### src/rtl/conv_8_4_host.sv
// Host-side driver/sink for conv_8_4: replays stored x/f vectors as valid/ready
// master streams and captures the y result stream into a readable buffer.
module conv_8_4_host #(
  parameter  int X_LEN = 8,
  parameter  int F_LEN = 4,
  parameter  int W     = 8,
  parameter  int YW    = 18,
  localparam int AW    = $clog2(X_LEN)
) (
  input  logic          clk,
  input  logic          reset,
  input  logic          cfg_wr_en,
  input  logic          cfg_wr_sel,
  input  logic [AW-1:0] cfg_wr_addr,
  input  logic [W-1:0]  cfg_wr_data,
  input  logic          start,
  output logic          busy,
  output logic          done,
  output logic [W-1:0]  m_data_out_x,
  output logic          m_valid_x,
  input  logic          m_ready_x,
  output logic [W-1:0]  m_data_out_f,
  output logic          m_valid_f,
  input  logic          m_ready_f,
  input  logic [YW-1:0] s_data_in_y,
  input  logic          s_valid_y,
  output logic          s_ready_y,
  input  logic [AW-1:0] rd_addr,
  output logic [YW-1:0] rd_data
);
  localparam int Y_LEN = X_LEN - F_LEN + 1;
  localparam int FAW   = $clog2(F_LEN);
  localparam int YAW   = $clog2(Y_LEN);
  localparam int CW    = AW + 1;
  localparam logic [CW-1:0] XL = CW'(X_LEN);
  localparam logic [CW-1:0] FL = CW'(F_LEN);
  localparam logic [CW-1:0] YL = CW'(Y_LEN);

  typedef enum logic [1:0] {IDLE, RUN, DONE} state_t;

  state_t        state_q, state_d;
  logic [CW-1:0] x_idx_q, x_idx_d, f_idx_q, f_idx_d, y_idx_q, y_idx_d;
  logic [W-1:0]  xbuf_q [X_LEN];
  logic [W-1:0]  fbuf_q [F_LEN];
  logic [YW-1:0] ybuf_q [Y_LEN];
  logic [YW-1:0] rd_data_q;
  logic          run, x_fire, f_fire, y_fire, wr_ok;

  assign run          = (state_q == RUN);
  assign busy         = run;
  assign done         = (state_q == DONE);
  assign m_valid_x    = run && (x_idx_q < XL);
  assign m_valid_f    = run && (f_idx_q < FL);
  assign s_ready_y    = run && (y_idx_q < YL);
  assign m_data_out_x = m_valid_x ? xbuf_q[x_idx_q[AW-1:0]] : '0;
  assign m_data_out_f = m_valid_f ? fbuf_q[f_idx_q[FAW-1:0]] : '0;
  assign x_fire       = m_valid_x && m_ready_x;
  assign f_fire       = m_valid_f && m_ready_f;
  assign y_fire       = s_valid_y && s_ready_y;
  assign wr_ok        = cfg_wr_en && !run;
  assign rd_data      = rd_data_q;

  always_comb begin
    state_d = state_q;
    x_idx_d = x_idx_q;
    f_idx_d = f_idx_q;
    y_idx_d = y_idx_q;
    case (state_q)
      IDLE: if (start) begin
        state_d = RUN;
        x_idx_d = '0;
        f_idx_d = '0;
        y_idx_d = '0;
      end
      RUN: begin
        x_idx_d = x_idx_q + CW'(x_fire);
        f_idx_d = f_idx_q + CW'(f_fire);
        y_idx_d = y_idx_q + CW'(y_fire);
        // Leave on the edge that completes the last outstanding stream, whichever it is.
        if (x_idx_d == XL && f_idx_d == FL && y_idx_d == YL) state_d = DONE;
      end
      DONE:    state_d = IDLE;
      default: state_d = IDLE;
    endcase
  end

  always_ff @(posedge clk or posedge reset) begin
    if (reset) begin
      state_q   <= IDLE;
      x_idx_q   <= '0;
      f_idx_q   <= '0;
      y_idx_q   <= '0;
      rd_data_q <= '0;
    end else begin
      state_q   <= state_d;
      x_idx_q   <= x_idx_d;
      f_idx_q   <= f_idx_d;
      y_idx_q   <= y_idx_d;
      rd_data_q <= ({1'b0, rd_addr} < YL) ? ybuf_q[rd_addr[YAW-1:0]] : '0;
    end
  end

  // Sample storage deliberately sits outside reset so a reset never loses loaded vectors.
  always_ff @(posedge clk) begin
    if (wr_ok && !cfg_wr_sel) xbuf_q[cfg_wr_addr] <= cfg_wr_data;
    if (wr_ok && cfg_wr_sel && ({1'b0, cfg_wr_addr} < FL))
      fbuf_q[cfg_wr_addr[FAW-1:0]] <= cfg_wr_data;
    if (y_fire) ybuf_q[y_idx_q[YAW-1:0]] <= s_data_in_y;
  end
endmodule

### config.mk
export PLATFORM = ihp-sg13g2
export DESIGN_NAME = conv_8_4_host
export DESIGN_NICKNAME = d
export VERILOG_FILES = /design/src/rtl/conv_8_4_host.sv
export SDC_FILE = /design/constraint.sdc
export NUM_CORES = 1
export LEC_CHECK = 0
export ABC_AREA = 1
export BUFFER_PORTS_ARGS = -buffer_cell sg13g2_buf_2
export CAP_MARGIN = 20
export CELL_PAD_IN_SITES_DETAIL_PLACEMENT = 0
export CELL_PAD_IN_SITES_GLOBAL_PLACEMENT = 1
export CORE_MARGIN = 17
export CORE_UTILIZATION = 40
export CTS_CLUSTER_DIAMETER = 200
export DETAILED_ROUTE_END_ITERATION = 10
export GPL_TIMING_DRIVEN = 0
export PLACE_DENSITY_LB_ADDON = 0.08
export REMOVE_ABC_BUFFERS = 1
export SETUP_SLACK_MARGIN = 0.02
export SYNTH_ARGS = -nofsm -noshare
export SYNTH_HDL_FRONTEND = slang
export SYNTH_SLANG_ARGS = --single-unit
### constraint.sdc
create_clock -name clk -period 1.24 [get_ports clk]
set_clock_uncertainty 0.05 [all_clocks]
set_input_delay 0.186 -clock clk [delete_from_list [all_inputs] [get_ports clk]]
set_output_delay 0.186 -clock clk [all_outputs]
set_load 0.03 [all_outputs]
Word-level counts from Yosys, hierarchy flattened

Memories as Yosys holds them, arrays and structs flattened.
Cells that the tools add are included.

Logic and storage cells: 57
Register bits after elaboration: 32
Output and inout bits: 39
Memories kept: 3
Memory bits (writable): 186
Bits of input ports: 40

Memory list:

| name   | words | width | rd ports | clocked after memory_dff | wr ports | line | RTL |
|---|---|---|---|---|---|---|---|
| ybuf_q | 5     | 18    | 1        | 0                        | 1        | 45   | `logic [YW-1:0] ybuf_q [Y_LEN];` |
| xbuf_q | 8     | 8     | 1        | 0                        | 1        | 43   | `logic [W-1:0] xbuf_q [X_LEN];` |
| fbuf_q | 4     | 8     | 1        | 0                        | 1        | 44   | `logic [W-1:0] fbuf_q [F_LEN];` |

Equal/unequal tests: 7
Add/subtract/negate cells: 3
Mux-type cells: 16
Reductions and logical operators: 18
$lt $le $gt $ge: 5

Operator list:

| kind                 | count |
|---|---|
| $pmux W4 S2          | 3 |
| $mux W18             | 1 |
| $mux W8              | 2 |
| $add A4 B1 Y4        | 3 |
| $logic_and A1 B1 Y1  | 12 |
| $eq A4 B3 Y1 const B | 2 |
| $lt A4 B3 Y1 const B | 2 |
| $lt A3 B3 Y1 const B | 2 |
| $mux W1              | 6 |
| $eq A4 B4 Y1 const B | 1 |
| $lt A4 B4 Y1 const B | 1 |
| $mux W2              | 2 |
| $mux W4              | 1 |
| $pmux W2 S2          | 1 |
| $reduce_and A2 Y1    | 2 |
| $eq A2 B1 Y1 const B | 1 |
| $eq A2 B2 Y1 const B | 1 |
| $logic_not A1 Y1     | 2 |
| $logic_not A2 Y1     | 1 |
| $ne A2 B1 Y1 const B | 1 |
| $ne A2 B2 Y1 const B | 1 |
| $reduce_bool A2 Y1   | 1 |

Longest topological paths before layout

Gate-level depths: netlist (run 1).

Word-level depth: 9
Gate-level depth with buffers: 13
Gate-level depth less buffers: 12

Worst setup path before layout (run 1)

No wires, ideal clock.

Path kind: register to register
Start: reg state_q[1]
End: reg state_q[0]
Setup time: 0.118 ns
Buffers on the path: 0
Cell stages (with the launch flop): 11
Arrival time: 1.052 ns
Clock period less this slack: 1.221 ns
Slack: 0.019 ns
Data required time: 1.072 ns
Cells stage by stage: dfrbpq_1 > inv_8 > nand2_2 > nor2b_2 > nand3_1 > o21ai_1 > nand2_1 > nor2_2 > nand2_2 > nand2_2 > nand2_2

Cells in the longest elaborated chain, start to end: 9
Elaborated cells between the ends (all ways): 20
Those cells by class: add/sub (3); eq/ne (6); mux (1); reduce/logical (10)

RTL lines:

| what                               | line | RTL |
|---|---|---|
| start, declared                    | 41   | `state_t state_q, state_d;` |
| start signal, assigned             | 95   | `state_q <= state_d;` |
| $eq A2 B1 Y1                       | 49   | `assign run = (state_q == RUN);` |
| $logic_and A1 B1 Y1                | 53   | `assign m_valid_f = run && (f_idx_q < FL);` |
| net m_valid_f                      | 23   | `output logic m_valid_f,` |
| $logic_and A1 B1 Y1                | 58   | `assign f_fire = m_valid_f && m_ready_f;` |
| $add A4 B1 Y4                      | 77   | `f_idx_d = f_idx_q + CW'(f_fire);` |
| $eq A4 B3 Y1                       | 80   | `if (x_idx_d == XL && f_idx_d == FL && y_idx_d == YL) state_d = DONE;` |
| $logic_and A1 B1 Y1 (2 in a row)   | 80   |  |
| $ne A2 B1 Y1 (no source line)      | --   |  |
| $reduce_and A2 Y1 (no source line) | --   |  |

The timed path passes the listed nets, and every way through them passes these cells.
A chain may end at the register's enable or synchronous reset.

Worst setup path in the final report (run 1)

Start: reg x_idx_q[2]
End: out m_data_out_x[5]

Cells in the longest elaborated chain, start to end: 3
Elaborated cells between the ends (all ways): 4
Those cells by class: order compare (1); mux (1); reduce/logical (1); memory (1)

RTL lines:

| what                   | line | RTL |
|---|---|---|
| start, declared        | 42   | `logic [CW-1:0] x_idx_q, x_idx_d, f_idx_q, f_idx_d, y_idx_q, y_idx_d;` |
| start signal, assigned | 96   | `x_idx_q <= x_idx_d;` |
| $lt A4 B4 Y1           | 52   | `assign m_valid_x = run && (x_idx_q < XL);` |
| $logic_and A1 B1 Y1    | 52   |  |
| $mux W8 (*)            | 55   | `assign m_data_out_x = m_valid_x ? xbuf_q[x_idx_q[AW-1:0]] : '0;` |
| end, declared          | 19   | `output logic [W-1:0] m_data_out_x,` |

Every way passes the cells marked *; elsewhere a longest branch is shown, timed or not.

==> results of run 1 <==
## layout make-up
cell class | count | area (sq um)
clock buffers | 34 | 1430
fillers | 2424 | 18900
inverters | 127 | 782
multi-input cells | 714 | 6680
flip-flops and latches | 218 | 10700
tie cells | 186 | 1350
repair buffers | 306 | 5610
## logic make-up (layout without fill, tap and decap cells)
| logic type | after synthesis | after routing | synth area share (%) |
|---|---|---|---|
| compound gates | 393 | 393 | 19.4 |
| xor+xnor | 3 | 3 | 0.236 |
| buf+inv | 200 | 467 | 8.36 |
| flops | 218 | 218 | 57.8 |
| mux | 8 | 8 | 0.786 |
| other cells | 1 | 186 | 0.0393 |
| simple gates | 310 | 310 | 13.4 |
## stage by stage
stage                     worst slack (ns)  TNS (ns)  utilization [%]  power, mW  cells
after floorplan                     -0.897    -60.86                -       16.9   1245
after global placement               -2.06   -186.89             43.3       18.6   1323
after detailed placement             -1.23    -61.39             45.3       18.9   1448
after CTS                           -0.369    -12.43             55.4       27.1   1575
after global routing                -0.460    -41.46             58.4       29.4   1585
final                               -0.361    -25.51             58.4       28.1   1585
## cell usage after synthesis (all sizes together)
library cell and instances:
o21ai 292, dfrbpq 218, nand2 209, inv 127, a21oi 93, buf 73
nor2 41, nand2b 25, nand3 22, a22oi 8, mux2 8, nor2b 6
nor3 3, xnor2 3, and2 2, nand4 2, tiehi 1
## state kept, by name, summed over array words and instances, names as in the netlist
signal,cells
rd_data,18
y_idx_q,4
f_idx_q,4
fbuf_q,32
state_q,2
x_idx_q,4
xbuf_q,64
ybuf_q,90
## worst paths after layout
| path | to | slack [ns] |
|---|---|---|
| hold reg to reg | ybuf_q[3][17] | 0.23 |
| max in group asynchronous | f_idx_q[0] | 0.17 |
| min in group asynchronous | y_idx_q[3] | 0.23 |
| setup / recovery | m_data_out_x[5] | -0.36 |
| hold / removal | state_q[0] | 0.06 |
| setup reg to reg | ybuf_q[2][11] | -0.23 |
## routing by layer
metal | share of wire [%] | global-route usage, % | vias up
Metal5 | 0.042 | 0 | -
Metal4 | 1.7 | 0 | 2
Metal3 | 43 | 13.7 | 98
Metal2 | 55 | 21.2 | 3904
Metal1 | - | - | 4629
## critical path, delay by kind of cell (launching register included)
kind	cells	cell delay, ns
AOI/OAI and AO/OA	5	0.43
DFF	1	0.21
buffers and inverters	6	0.43
## timing repair
item                       in CTS  in global routing
setup buffers                 107                 36
setup endpoints to repair     237                225
pin swaps                      32                 29
resized for setup             350                187
## power by group
group	switching, mW	internal [mW]
logic	4.27	4.57
clock network	2.07	3.67
registers	0.816	12.8
==> results.yml, run 1 <==
routing:
  metal3_length_um: 17500
  final_antenna_net_count: 0
  wl_metal2_um: 22600
  num_vias: 8633
  remaining_drc_errors: 0
  firstDrtPassIters: 4
  dr_wl_metal4_um: 693
  detail_route.wl_per_cell_um: 25.8
  avgViaCountPerCell: 5.45
  routed_wl_um: 40900
  drt-initial-drc-count: 375
cells_and_area:
  area_growth_pct: 43.7
  final_cell_mix: "292 x o21ai_1, 211 x dfrbpq_1, 186 x tiehi"
  fin_area_sq_um: 26500
  final_nets: 1626
  layout_commonest_cell: "o21ai_1"
  antennaDiodeCount: 0
  drive_gt1_share_pct: 26.2
yosys:
  syn_area_sq_um: 18500
  yosysSeqAreaShare_pct: 57.8
  syn_avg_cell_area_sq_um: 16.3
  syn-instance-count: 1133
  yosysWarningCount: 1
  yosysTopAreaCell: "dfrbpq_1"
  synth_cell_types: 27
  ys_top_cells_by_area: "dfrbpq_1 58%, o21ai_1 14%, nand2_1 7.6%, a21oi_1 4.6%, inv_1 3.6%"
  ys_ff_latch: 218
  yosysTopAreaCellShare_pct: 57.8
cts:
  clock_sinks: 218
  numCtsBuffers: 33
  holdBufCountCts: 0
  clkTransAtPathRegs_ns: 0.03
  clkLatencyLatePin_ns: 0.31
  clockBufferDepth: 3
  cts_tree: "done"
  cts-root-buf: "buf_8"
  cts_max_level: 2
sta:
  period_minus_slack_ns: 1.60
  slew-limit-headroom_pct: 86.3
  slew_viol_final: 0
  rsz0062_at_grt: "true"
  timing.fmax_mhz: 624
  tightest_slew_ns: 0.344
  whs_ns: 0.0560
  finalCritPeriodShare_pct: 129
  hold_viol: 0
  fanout_violations: 0
  fin_ws_ns: -0.361
  setup_viol: 206
grt:
  grt_use_total_pct: 8.53
  grt_max_degree: 9
  grt.overflow.total: 0
  grt_pass1_vias: 8958
  antenna_found_initial: 0
  grt_pass1_wl_um: 61400
die:
  initial_core_util_pct: 40.7
  die_y_um: 249
  fp-row-count: 56
  die-area_sq_um: 61900
  boundaryPins: 79
  fp.coreArea_sq_um: 45400
  n_tap_cell: 0
  die_w_um: 249
critical_path:
  startpoint: "x_idx_q[2]"
  required_ns: 1.00
  regToRegStartpoint: "state_q[1]"
  path_class: "reg2out"
  ff2ff_path_depth: 14
  crit_fanout: 8
  slowest_stage: "dfrbpq_2"
  cp.arrival_ns: 1.37
  path_cells: "buf_8, inv_8, buf_8, buf_16, buf_16, a21oi_2, o21ai_1, o21ai_1, o21ai_1, a21oi_2, buf_8"
  endpoint_kind: "output port"
  critical-path-max-stage-delay_ns: 0.21
  cp-start-kind: "flop"
placed_design:
  port_buffers: 78
  dp_hpwl_um: 28400
  dpl_cell_area_sq_um: 20600
  gp_congestion: 0.478
status:
  violations: "setup timing"
  status: "finished, violations left"
power:
  ir_drop_v: 0.0394
  p_leak_nw: 1400
  pwr_density_cell_nw_per_um2: 1060
run:
  max_cap_viol_count: 0
worst_hold_path:
  hold_depth: 3
  hold_path.class: "in2reg"
  worstHoldStart: "start"
Note: power is estimated with default switching activity, not from simulation.
==> inputs of run 2 (changes only) <==
--- a/config.mk
+++ b/config.mk
@@ -7,4 +7,5 @@
 export LEC_CHECK = 0
 export ABC_AREA = 1
+export ABC_CLOCK_PERIOD_IN_PS = 1240
 export BUFFER_PORTS_ARGS = -buffer_cell sg13g2_buf_2
 export CAP_MARGIN = 20
--- a/constraint.sdc
+++ b/constraint.sdc
@@ -3,3 +3,3 @@
 set_input_delay 0.186 -clock clk [delete_from_list [all_inputs] [get_ports clk]]
 set_output_delay 0.186 -clock clk [all_outputs]
-set_load 0.03 [all_outputs]
+set_load 0.05 [all_outputs]
==> results.yml, run 2 (synthesized netlist as in run 1, its figures left out) <==
placed_design:
  dpl_cell_area_sq_um: 20600
  place_inst: 1448
  gp_congestion: 0.478
  dp_hpwl_um: 28400
  port_buffers: 78
sta:
  tightest_slew_ns: 0.379
  fanout_violations: 0
  timing.fmax_mhz: 616
  fin_ws_ns: -0.384
  final.setup.tns_ns: -27.71
  slew_viol_final: 0
  period_minus_slack_ns: 1.62
  rsz0062_at_grt: "true"
  setup_viol: 138
  slew-limit-headroom_pct: 84.9
  hold_viol: 0
  finalCritPeriodShare_pct: 131
grt:
  grt.overflow.total: 0
  grt_max_degree: 9
  grt_use_total_pct: 8.55
  grt_pass1_vias: 9006
  grt_pass1_wl_um: 61500
  antenna_found_initial: 0
critical_path:
  slowest_stage: "dfrbpq_2"
  endpoint_kind: "output port"
  cp-start-kind: "flop"
  path_class: "reg2out"
  cp.arrival_ns: 1.39
  ff2ff_path_depth: 13
  r2r_setup_slack_ns: -0.31
  regToRegStartpoint: "state_q[1]"
  timing.rr.end: "ybuf_q[4][11]"
  required_ns: 1.00
  critical-path-max-stage-delay_ns: 0.21
  crit_fanout: 8
  path_cells: "buf_8, inv_8, buf_8, buf_16, buf_16, a21oi_2, o21ai_1, o21ai_1, o21ai_1, a21oi_2, buf_8"
routing:
  drt-initial-drc-count: 360
  routed_wl_um: 40900
  remaining_drc_errors: 0
  num_vias: 8610
  final_antenna_net_count: 0
  firstDrtPassIters: 4
  avgViaCountPerCell: 5.44
  detail_route.wl_per_cell_um: 25.8
cts:
  clkLatencyLatePin_ns: 0.31
  numCtsBuffers: 33
  cts-root-buf: "buf_8"
  clock_sinks: 218
  clockBufferDepth: 3
  clkTransAtPathRegs_ns: 0.03
  cts_tree: "done"
  cts_max_level: 2
die:
  boundaryPins: 79
  die-area_sq_um: 61900
  fp.coreArea_sq_um: 45400
  initial_core_util_pct: 40.7
  die_y_um: 249
  n_tap_cell: 0
  die_w_um: 249
  fp-row-count: 56
power:
  power.total_mw: 28.7
  ir_drop_v: 0.0379
  p_leak_nw: 1390
  pwr_density_cell_nw_per_um2: 1070
status:
  status: "finished, violations left"
  violations: "setup timing"
cells_and_area:
  layout_commonest_cell: "o21ai_1"
  final_nets: 1625
  drive_gt1_share_pct: 27.2
  area_growth_pct: 44.8
  fillers: 2406
  fin_util_pct: 58.9
  antennaDiodeCount: 0
  fin_cells: 1584
  final_cell_mix: "292 x o21ai_1, 211 x dfrbpq_1, 186 x tiehi"
  largest_reg_flops: 90
  fin_area_sq_um: 26700
worst_hold_path:
  worstHoldStart: "start"
  min_to: "state_q[0]"
  hold_path.class: "in2reg"
  hold_depth: 3
run:
  max_cap_viol_count: 0
-- run 2: worst max-delay path, delay by kind of cell, from the launching register on --
kind | cells | cell delay [ns]
AOI/OAI and AO/OA | 5 | 0.44
buffers and inverters | 6 | 0.44
DFF | 1 | 0.21
-- run 2: report_power, final --
part,switching (mW),internal [mW]
combinational,4.66,4.69
sequential,0.821,12.8
clock,2.07,3.67
-- run 2: cell type report --
cell class	count	area, sq um	share of cell area, %
flip-flops and latches	218	10700	40.0
inverters	127	775	2.90
repair buffers	305	5780	21.6
tie cells	186	1350	5.05
clock buffers	34	1430	5.36
multi-input cells	714	6710	25.1
-- run 2: per-stage QoR --
stage / setup WS [ns] / hold WS, ns
CTS: -0.382 / 0.0380
global route: -0.474 / 0.0405
finish: -0.384 / 0.0580
global placement: -2.06 / 0.225
detailed placement: -1.23 / 0.229
floorplan: -0.992 / 0.216
-- run 2: how the worst max path moves through the flow --
stage	start	end	slack (ns)
5_1_grt	x_idx_q[2]	m_data_out_x[5]	-0.47
3_3_place_gp	rd_addr[0]	rd_data[16]	-2.06
3_5_place_dp	rd_addr[0]	rd_data[16]	-1.23
2_1_floorplan	state_q[1]	state_q[0]	-0.99
6_report	x_idx_q[2]	m_data_out_x[5]	-0.38
4_1_cts	x_idx_q[2]	m_data_out_x[7]	-0.38
-- run 2: timing repair --
| item | CTS | global route |
|---|---|---|
| gates resized for setup | 390 | 166 |
| endpoints found under the hold margin | 0 | 0 |
| endpoints found under the setup margin | 237 | 227 |
| setup buffers | 106 | 31 |
| hold buffers | 0 | 0 |
| pin swaps | 32 | 28 |
-- run 2: routing by layer --
layer   up-vias  global-route usage [%]  wire [um]
Metal1     4629                       -          -
Metal2     3865                    21.2      22700
Metal3      114                    13.7      17500
Metal4        2                  0.0630        711
Metal5        -                       0          3
